`src/rtl/sync_fifo_param.sv`:
```
// Parametrised single-clock FIFO with arbitrary depth, programmable almost
// thresholds, an occupancy count and a selectable first-word-fall-through read.
module sync_fifo_param #(
  parameter int DATA_WIDTH = 16,
  parameter int DEPTH      = 8,
  parameter int AF_THRESH  = DEPTH - 1,
  parameter int AE_THRESH  = 1,
  parameter bit FWFT       = 1'b0,
  parameter int CW         = $clog2(DEPTH + 1)
) (
  input  logic                  clk,
  input  logic                  rst_n,
  input  logic                  wr_en,
  input  logic                  rd_en,
  input  logic [DATA_WIDTH-1:0] data_in,
  output logic [DATA_WIDTH-1:0] data_out,
  output logic                  wr_ack,
  output logic                  overflow,
  output logic                  underflow,
  output logic                  full,
  output logic                  empty,
  output logic                  almostfull,
  output logic                  almostempty,
  output logic [CW-1:0]         count
);

  localparam int AW = $clog2(DEPTH);

  logic [DATA_WIDTH-1:0] mem [DEPTH];
  logic [AW-1:0]         wr_ptr;
  logic [AW-1:0]         rd_ptr;
  logic                  wr_ok;
  logic                  rd_ok;

  // Handshake: a write is taken when wr_en && !full, a read when rd_en && !empty;
  // wr_ack/overflow/underflow report the outcome of the previous cycle's request.
  assign full        = (count == CW'(DEPTH));
  assign empty       = (count == '0);
  assign almostfull  = !full && (count >= CW'(AF_THRESH));
  assign almostempty = !empty && (count <= CW'(AE_THRESH));
  assign wr_ok       = wr_en && !full;
  assign rd_ok       = rd_en && !empty;

  // Explicit wrap so non-power-of-two depths never index past the last entry.
  function automatic logic [AW-1:0] ptr_next(input logic [AW-1:0] p);
    return (p == AW'(DEPTH - 1)) ? '0 : p + AW'(1);
  endfunction

  always_ff @(posedge clk or negedge rst_n) begin
    if (!rst_n) begin
      wr_ptr    <= '0;
      rd_ptr    <= '0;
      count     <= '0;
      wr_ack    <= 1'b0;
      overflow  <= 1'b0;
      underflow <= 1'b0;
    end else begin
      wr_ack    <= wr_ok;
      overflow  <= wr_en && full;
      underflow <= rd_en && empty;
      if (wr_ok) wr_ptr <= ptr_next(wr_ptr);
      if (rd_ok) rd_ptr <= ptr_next(rd_ptr);
      case ({wr_ok, rd_ok})
        2'b10:   count <= count + CW'(1);
        2'b01:   count <= count - CW'(1);
        default: count <= count;
      endcase
    end
  end

  always_ff @(posedge clk) begin
    if (wr_ok) mem[wr_ptr] <= data_in;
  end

  generate
    if (FWFT) begin : g_fwft
      assign data_out = empty ? '0 : mem[rd_ptr];
    end else begin : g_reg
      logic [DATA_WIDTH-1:0] dout_q;
      always_ff @(posedge clk or negedge rst_n) begin
        if (!rst_n)     dout_q <= '0;
        else if (rd_ok) dout_q <= mem[rd_ptr];
      end
      assign data_out = dout_q;
    end
  endgenerate

endmodule

```
`config.mk`:
```
export PLATFORM = asap7
export DESIGN_NAME = sync_fifo_param
export DESIGN_NICKNAME = d
export VERILOG_FILES = /design/src/rtl/sync_fifo_param.sv
export SDC_FILE = /design/constraint.sdc
export NUM_CORES = 1
export LEC_CHECK = 0
export BUFFER_PORTS_ARGS = -buffer_cell BUFx4_ASAP7_75t_R
export CORE_ASPECT_RATIO = 0.75
export CORE_MARGIN = 1.5
export CORE_UTILIZATION = 55
export CORNER = TC
export DETAILED_ROUTE_END_ITERATION = 10
export GPL_TIMING_DRIVEN = 1
export HOLD_SLACK_MARGIN = 5.0
export PLACE_DENSITY_LB_ADDON = 0.05
export REMOVE_ABC_BUFFERS = 1
export SLEW_MARGIN = 20
export SYNTH_ARGS = -nofsm -noshare
export SYNTH_HDL_FRONTEND = slang
export SYNTH_SLANG_ARGS = --single-unit
```
`constraint.sdc`:
```
# times in ps, capacitances in fF
create_clock -name clk -period 275 [get_ports clk]
set_clock_uncertainty 15 [all_clocks]
set_input_delay 55 -clock clk [delete_from_list [all_inputs] [get_ports clk]]
set_output_delay 55 -clock clk [all_outputs]
set_load 2 [all_outputs]
```
==> results by group, run 1 <==
Global route
  • Vias in the first global route: 7752
  • Total GRT Usage: 10.7%
  • First-pass GRT wire length: 4140 um
  • Congestion Overflow GR: 0
  • Largest net degree at the start of global routing: 131

Timing
  • Tcrit/Tclk final: 118%
  • Fin crit period: 324 ps
  • Slew @ Worst Pin: 172 ps
  • Endpoints failing hold: 0
  • Slew Viols, Final: 0
  • Fmax: 3090 MHz
  • Unrepaired setup endpoints after global routing: yes
  • Worst setup margin: -49.1 ps
  • Slew HR: 46.1%
  • Final setup vio count: 143

Critical path
  • Crit path capture type: output pin
  • Type of origin of the critical path: flip-flop
  • Worst path cell trace: BUFx3, INVx3, AO21x1, AO22x2, BUFx6f
  • Crit path max-delay family: flip-flops
  • Max FO, Critical Path: 4
  • WS Path Type: flip-flop to output pin
  • CP Data Required Time: 205 ps
  • Buf/Inv on CP: 3
  • Arrival @ worst endpoint: 254 ps
  • CP max stage cell: DFFASRHQNx1
  • Slowest stage delay, CP: 62 ps

Power and ir drop
  • Cell Pwr Density: 30800 nW/um2
  • VDD IR max: 13.1 mV
  • Leak Pwr: 116 nW

Clock network
  • CTS tree: built
  • Clk sink count: 157
  • Reg clk slew, reported paths: 17 ps
  • Clk Latency, worst-skew pair: 86 ps
  • CTS root buffer: BUFx4
  • Longest Clk Path Bufs: 2
  • CTS buffer count: 17
  • CTS H-Tree Depth: 4

Yosys
  • Synth unique cells: 32
  • Syn. warnings: 1
  • Synth area leader: DFFHQNx1
  • Synth async-reset ratio: 18.5%
  • Top cells by area, synth: DFFHQNx1, DFFASRHQNx1, AO21x1
  • Syn_area_per_cell: 0.128 um2
  • Most used DFF post-synth: DFFHQNx1
  • Yosys reg bits: 157
  • Post-synthesis cell area: 113 um2
  • Cells after Synth: 887
  • Synth top area share: 33.0%
  • Post-synth top cells: INVx1, DFFHQNx1, AO21x1
  • Sequential fraction of the synthesis area: 42.7%
  • Most frequent cell after synthesis: INVx1

Layout
  • Synthesis-to-layout area growth: 19.0%
  • Fillers: 992
  • Final Util: 67.1%
  • Share of layout cells above drive strength 1: 32.7%
  • Final-stage net count: 1036
  • Ant. Diodes: 0

Floorplan
  • Core ar.: 201 um2
  • Die Area: 302 um2
  • Io pins: 47
  • Chip Height: 15.4 um
  • Row Count: 45
  • Die width: 19.6 um
  • Initial Utilization: 56.4%

Detailed routing
  • DR WL/cell: 2.57 um
  • DRC: 0
  • First DRT Iteration DRCs: 255
  • Antenna-violating nets left: 0
  • Via/cell ratio: 8.00
  • Drt pass-1 iters: 4
  • WL final: 2870 um
  • Vias: 8952

Hold path
  • Hold Crit Class: primary input to async pin

Job
  • Max Cap Viol: 0

Place
  • Post-DP HPWL: 1670 um
  • Placer Congestion: 0.577
  • Pre-CTS setup slack: 5.97 ps
  • I/O Buffers: 46

Run status
  • Status: finished, violations left
  • Violated checks: negative setup slack
==> worst reg2reg max path, stage by stage (launching register included) <==
cell,delay [ps]
DFFASRHQNx1,73
INVx3,18
BUFx3,24
AO31x2,27
BUFx3,23
BUFx6f,19
OR3x2,44
BUFx6f,26
AO21x1,24
==> worst paths after layout <==
check / end / slack [ps] / start / depth (start not counted)
setup / recovery: almostfull / -49 / count[2] / 5
hold / removal: data_out[4] / 7 / rst_n / 3
hold reg to reg: mem[5][11] / 38 / mem[5][11] / 1
max in group asynchronous: data_out[2] / 182 / rst_n / 3
min in group clk: overflow / 16 / wr_en / 4
setup reg to reg: mem[6][7] / -26 / count[3] / 8
==> layout make-up <==
class | instances | area, um2 | share of cell area (%)
inverter | 152 | 6.82 | 5.06
sequential | 157 | 48.3 | 35.8
multi-input combinational | 508 | 52.6 | 39.1
tie | 29 | 1.27 | 0.941
clock inverter | 9 | 1.08 | 0.800
timing repair buffer | 151 | 17.6 | 13.1
clock buffer | 23 | 4.43 | 3.29
tap | 90 | 2.62 | 1.95
==> state kept, by name (all words and copies together), names as in the netlist <==
register and count:
count 4, wr_ack 1, wr_ptr 3, data_out 16, overflow 1, mem 128, rd_ptr 3, underflow 1
==> where the power goes <==
part           internal, mW  switching (mW)
logic                  1.03            1.04
clock network         0.348           0.283
registers              1.27           0.183
total                  2.65            1.50
==> metal layers <==
metal | GRT usage (%) | up-vias | wire (um)
M2 | 26.5 | 4909 | 1100
M4 | 2.46 | 64 | 357
M6 | 0 | 0 | 0
M1 | - | 3257 | -
M7 | 0 | - | 0
M3 | 20.7 | 722 | 1360
M5 | 2.19 | 0 | 56
==> metrics by stage <==
step | hold WS, ps | setup TNS (ps) | power [mW] | instances | cell area (um2)
2_1_floorplan | 18.8 | -56252 | 2.76 | 842 | 108
5_1_grt | 6.94 | -2918 | 4.27 | 1119 | 135
4_1_cts | 15.3 | -332 | 4.05 | 1099 | 130
3_5_place_dp | 37.7 | 0 | 3.39 | 1036 | 122
3_3_place_gp | 37.3 | 0 | 3.37 | 1036 | 122
6_report | 7.25 | -2201 | 4.16 | 1119 | 135
==> kinds of logic after synthesis <==
group,after synthesis,synth area share (%)
AOI/OAI and AO/OA,249,23.2
and+or+nand+nor,247,21.2
buffers and inverters,225,11.7
DFF,157,42.7
xor gates and xnor gates,8,1.17
other,1,0.0386
==> cells in the final DEF, fill, tap and decap left out, types with 30 or more instances in the layout <==
| cell type | instances |
|---|---|
| BUFx3 | 42 |
| INVx1 | 147 |
| OA21x2 | 68 |
| BUFx6f | 30 |
| DFFHQNx1 | 128 |
| BUFx4 | 40 |
| OR4x1 | 67 |
| AND4x1 | 65 |
| NAND2x1 | 54 |
| OA211x2 | 33 |
| AO21x1 | 119 |
| NOR2x1 | 34 |
==> repair_timing <==
action                                  in CTS  in global routing
hold buffers                                22                  0
setup buffers                                9                 10
endpoints found under the setup margin       8                144
cloned                                       0                 11
resized for setup                           19                 57
hold endpoints to repair                    84                  0
pin swaps                                   11                  9
(Power assumes the default switching activity.)
==> inputs of run 2 (changes only) <==
--- a/config.mk
+++ b/config.mk
@@ -5,6 +5,7 @@
 export SDC_FILE = /design/constraint.sdc
 export NUM_CORES = 1
 export LEC_CHECK = 0
+export ABC_AREA = 1
 export BUFFER_PORTS_ARGS = -buffer_cell BUFx4_ASAP7_75t_R
 export CORE_ASPECT_RATIO = 0.75
 export CORE_MARGIN = 1.5
==> results by group, run 2 <==
Yosys
  • Top cells by area, synth: DFFHQNx1, AO21x1, DFFASRHQNx1
  • Synth unique cells: 31
  • Post-synthesis cell area: 126 um2
  • Sequential fraction of the synthesis area: 38.4%
  • Synth area leader: DFFHQNx1
  • Cells after Synth: 949
  • Syn. warnings: 1
  • Syn_area_per_cell: 0.132 um2
  • Synth top area share: 29.7%
  • Most frequent cell after synthesis: AO21x1
  • Synth async-reset ratio: 18.5%
  • Most used DFF post-synth: DFFHQNx1
  • Post-synth top cells: AO21x1, DFFHQNx1, NAND2x1
  • Yosys reg bits: 157

Place
  • I/O Buffers: 46
  • Placer Congestion: 0.591
  • Post-DP HPWL: 1980 um
  • DP Area: 136 um2

Layout
  • Biggest register: mem
  • Synthesis-to-layout area growth: 24.6%
  • Final-stage net count: 1136
  • Finished Cell Area: 157 um2
  • Largest register FFs: 128
  • Fillers: 1133
  • Ant. Diodes: 0
  • Commonest non-fill, non-tap cell in the layout: AO21x1
  • Share of layout cells above drive strength 1: 29.8%
  • Most frequent cells in the layout: AO21x1, DFFHQNx1, NAND2x1

Clock network
  • Reg clk slew, reported paths: 17 ps
  • Clk Latency, worst-skew pair: 86 ps
  • CTS root buffer: BUFx4
  • Clk sink count: 157
  • CTS tree: built
  • CTS buffer count: 17
  • CTS H-Tree Depth: 4
  • Longest Clk Path Bufs: 2

Critical path
  • Max FO, Critical Path: 2
  • Crit path capture type: output pin
  • Worst path cell trace: BUFx3, NOR2x2, INVx2, OAI21x1, OA21x2, BUFx6f
  • WS Path Type: flip-flop to output pin
  • CP max stage cell: DFFASRHQNx1
  • Type of origin of the critical path: flip-flop
  • Arrival @ worst endpoint: 257 ps
  • CP Data Required Time: 205 ps
  • Slowest stage delay, CP: 65 ps

Floorplan
  • Core ar.: 226 um2
  • Chip Height: 16.1 um
  • Initial Utilization: 55.6%
  • Die Area: 329 um2
  • Die width: 20.5 um
  • Io pins: 47
  • Row Count: 48

Global route
  • Congestion Overflow GR: 0
  • Total GRT Usage: 11.7%
  • Vias in the first global route: 8705
  • First-pass GRT wire length: 4810 um
  • Largest net degree at the start of global routing: 40

Job
  • Max Cap Viol: 0

Detailed routing
  • Vias: 9725
  • First DRT Iteration DRCs: 156
  • DRC: 0
  • Drt pass-1 iters: 3
  • Antenna-violating nets left: 0
  • WL final: 3290 um
  • DR WL/cell: 2.69 um
  • Via/cell ratio: 7.94

Run status
  • Status: finished, violations left
  • Violated checks: negative setup slack

Timing
  • Slew HR: 49.1%
  • Final setup vio count: 152
  • Unrepaired setup endpoints after global routing: yes
  • Fin crit period: 327 ps
  • Slew @ Worst Pin: 163 ps
  • Fmax: 3060 MHz
  • Tcrit/Tclk final: 119%
  • Worst setup margin: -51.5 ps
  • Endpoints failing hold: 0
  • Slew Viols, Final: 0

Power and ir drop
  • Leak Pwr: 131 nW
  • Pwr Total: 4.96 mW
  • Cell Pwr Density: 31700 nW/um2
  • VDD IR max: 12.1 mV

Hold path
  • Hold Crit Class: primary input to flip-flop
## run 2: what timing repair did
action                     CTS  global route
hold endpoints to repair    62             3
pin swaps                   92            31
hold buffers                24             3
setup endpoints to repair   97           159
setup buffers               27             6
resized for setup           76            63
cloned                      10             8
## run 2: layer usage
metal	part of all wire [%]	track usage, %	wire [um]
M6	0	0	0
M5	2.3	1.99	77
M3	48	23.1	1570
M7	0	0	0
M2	37	28.3	1210
M4	13	3.34	436
## run 2: area by class of cell
class                           count  area [um2]  share of cell area (%)
Tap cell                           96        2.80                    1.79
Clock buffer                       28        6.25                    3.99
Multi-Input combinational cell    626        69.6                    44.4
Sequential cell                   157        48.3                    30.9
Clock inverter                      4       0.321                   0.205
Inverter                           87        4.08                    2.61
Tie cell                           29        1.27                   0.810
Timing Repair Buffer              198        24.0                    15.3
## run 2: per-stage QoR
| step | worst slack [ps] | utilization, % | instances | TNS [ps] | hold slack, ps |
|---|---|---|---|---|---|
| finish | -51.5 | 69.3 | 1225 | -2188 | 7.29 |
| global route | -60.6 | 69.3 | 1225 | -3297 | 5.09 |
| CTS | -52.3 | 67.2 | 1212 | -1457 | 5.06 |
| detailed placement | -16.7 | 60.3 | 1121 | -610 | 37.5 |
| global placement | -8.13 | 60.3 | 1121 | -188 | 36.8 |
| floorplan | -638 | - | 899 | -54934 | 18.8 |
## run 2: where the power goes
group	total [mW]	internal, mW	switching, mW	leakage [nW]
sequential	1.53	1.31	0.225	34.5
combinational	2.67	1.15	1.52	86.6
clock	0.759	0.485	0.274	9.86
## run 2: final timing paths
path                            startpoint           end  slack (ps)  cells past startpoint
worst max register to register    count[0]     mem[2][3]         -28                      9
worst max-delay path              count[1]    almostfull         -52                      6
worst min-delay path            data_in[0]     mem[6][0]           7                      4
min in group asynchronous            rst_n  data_out[14]          14                      3
worst min register to register   mem[6][6]     mem[6][6]          37                      1
max in group asynchronous            rst_n   data_out[4]         183                      3
## run 2: logic make-up after synthesis
logic type	share of synthesized area [%]
AND/OR/NAND/NOR	29.2
AO/OA/AOI/OAI	22.8
buffers and inverters	8.52
flip-flops	38.4
XOR/XNOR	1.03
other	0.0348
## run 2: worst max-delay path: cells and delay by family, from the launching register on
kind                   cells  cell delay, ps
buffers and inverters      3              53
and+or+nand+nor            1              13
DFF                        1              65
AOI/OAI and AO/OA          2              39
==> inputs of run 3 (changes only) <==
--- a/config.mk
+++ b/config.mk
@@ -15,7 +15,6 @@
 export GPL_TIMING_DRIVEN = 1
 export HOLD_SLACK_MARGIN = 5.0
 export PLACE_DENSITY_LB_ADDON = 0.05
-export REMOVE_ABC_BUFFERS = 1
 export SLEW_MARGIN = 20
 export SYNTH_ARGS = -nofsm -noshare
 export SYNTH_HDL_FRONTEND = slang
==> results by group, run 3 (synthesized netlist as in run 2, its figures left out) <==
Critical path
  • Crit path max-delay family: flip-flops
  • Buf/Inv on CP: 3
  • RR Startpoint: count[2]
  • Arrival @ worst endpoint: 268 ps
  • CP max stage cell: DFFASRHQNx1
  • CP Data Required Time: 205 ps
  • Crit path capture type: output pin
  • Worst path cell trace: BUFx3, BUFx3, OAI21x1, OA21x2, BUFx6f
  • Type of origin of the critical path: flip-flop
  • Critical Path Start: count[3]
  • Top cell by count, worst path: BUFx3
  • Slowest stage delay, CP: 73 ps
  • Max FO, Critical Path: 2
  • WS Path Type: flip-flop to output pin

Layout
  • Biggest register: mem
  • Final-stage net count: 1137
  • Synthesis-to-layout area growth: 25.7%
  • Ant. Diodes: 0
  • Fin cells: 1226
  • Final Util: 69.9%
  • Share of layout cells above drive strength 1: 31.5%
  • Largest register FFs: 128
  • Finished Cell Area: 158 um2
  • Commonest non-fill, non-tap cell in the layout: AO21x1
  • Fillers: 1047
  • Most frequent cells in the layout: AO21x1, DFFHQNx1, NAND2x1

Clock network
  • CTS H-Tree Depth: 4
  • CTS buffer count: 17
  • CTS root buffer: BUFx4
  • CTS tree: built
  • Longest Clk Path Bufs: 2
  • Clk sink count: 157
  • Clk Latency, worst-skew pair: 86 ps
  • Reg clk slew, reported paths: 18 ps

Detailed routing
  • M3 wire len: 1590 um
  • Vias: 9586
  • Via/cell ratio: 7.82
  • DR WL/cell: 2.69 um
  • Drt pass-1 iters: 4
  • Antenna-violating nets left: 0
  • M4 routed WL: 501 um
  • M2 Wirelength: 1170 um
  • First DRT Iteration DRCs: 160
  • DRC: 0
  • WL final: 3300 um

Global route
  • Total GRT Usage: 12.1%
  • Largest net degree at the start of global routing: 34
  • First-pass GRT wire length: 4930 um
  • Vias in the first global route: 8580
  • Congestion Overflow GR: 0

Timing
  • Setup TNS: -4710 ps
  • Unrepaired setup endpoints after global routing: yes
  • Slew HR: 47.5%
  • Slew Viols, Final: 0
  • Worst setup margin: -63.4 ps
  • Tcrit/Tclk final: 123%
  • Fin crit period: 338 ps
  • Endpoints failing hold: 0
  • Slew @ Worst Pin: 168 ps
  • Fmax: 2960 MHz
  • Final setup vio count: 161

Floorplan
  • Row Count: 48
  • Chip Height: 16.1 um
  • Die Area: 329 um2
  • Core ar.: 226 um2
  • Initial Utilization: 55.6%
  • Io pins: 47
  • Die width: 20.5 um

Hold path
  • Hold Crit Class: primary input to async pin

Run status
  • Status: finished, violations left
  • Violated checks: negative setup slack

Power and ir drop
  • Cell Pwr Density: 31100 nW/um2
  • Pwr Total: 4.91 mW
  • Leak Pwr: 130 nW
  • VDD IR max: 10.4 mV

Job
  • Max Cap Viol: 0

Place
  • Placer Congestion: 0.577
  • I/O Buffers: 46
  • Post-placement cell count: 1113
  • DP Area: 136 um2
  • Post-DP HPWL: 2060 um
## run 3: layer usage
metal / GRT usage (%) / part of all wire [%] / up-vias
M7: 0 / 0 / -
M6: 0 / 0 / 0
M5: 1.27 / 1.1 / 0
M4: 4.08 / 15 / 47
M3: 23.9 / 48 / 796
M2: 29.6 / 35 / 5267
M1: - / - / 3476
## run 3: report_power, final
| group | total [mW] | switching (mW) | leakage, nW | internal, mW |
|---|---|---|---|---|
| Clock | 0.670 | 0.299 | 8.25 | 0.371 |
| Sequential | 1.54 | 0.234 | 34.5 | 1.31 |
| Combinational | 2.70 | 1.54 | 87.2 | 1.16 |
## run 3: final cells by class
cell class / instances / area, um2 / area share, %
multi-input cells: 627 / 70.9 / 44.9
flip-flops and latches: 157 / 48.3 / 30.6
repair buffers: 198 / 24.3 / 15.4
clock buffers: 22 / 4.59 / 2.91
inverters: 87 / 4.17 / 2.64
well taps: 96 / 2.80 / 1.77
clock inverters: 10 / 1.69 / 1.07
tie cells: 29 / 1.27 / 0.803
## run 3: per-stage QoR
stage,worst slack [ps],hold WS (ps)
global placement,-12.7,36.4
detailed placement,-16.9,37.3
global route,-71.4,5.30
CTS,-64.0,6.99
floorplan,-16.9,18.8
finish,-63.4,9.41
## run 3: what timing repair did
action | in CTS | in global routing
hold endpoints to repair | 62 | 1
setup endpoints to repair | 134 | 164
pin swaps | 74 | 49
setup buffers | 30 | 16
gates cloned | 21 | 3
gates resized for setup | 123 | 64
hold buffers | 23 | 1
## run 3: worst paths after layout
path                           endpoint  slack (ps)  cells past startpoint
min                        data_out[11]           9                      3
max in group asynchronous     rd_ptr[2]         184                      3
max                          almostfull         -63                      5
max reg2reg                  mem[2][10]         -48                      9
min in group clk              mem[2][3]           9                      4
min reg2reg                   mem[6][6]          37                      1
## run 3: worst reg2reg max path: stages (launching register included)
cell and delay, ps:
DFFASRHQNx1 79, BUFx3 33, NAND2x2 12, OAI21x1 23
BUFx6f 31, NOR2x2 27, BUFx6f 30, BUFx12f 28
NAND3x2 13, NAND2x1 15
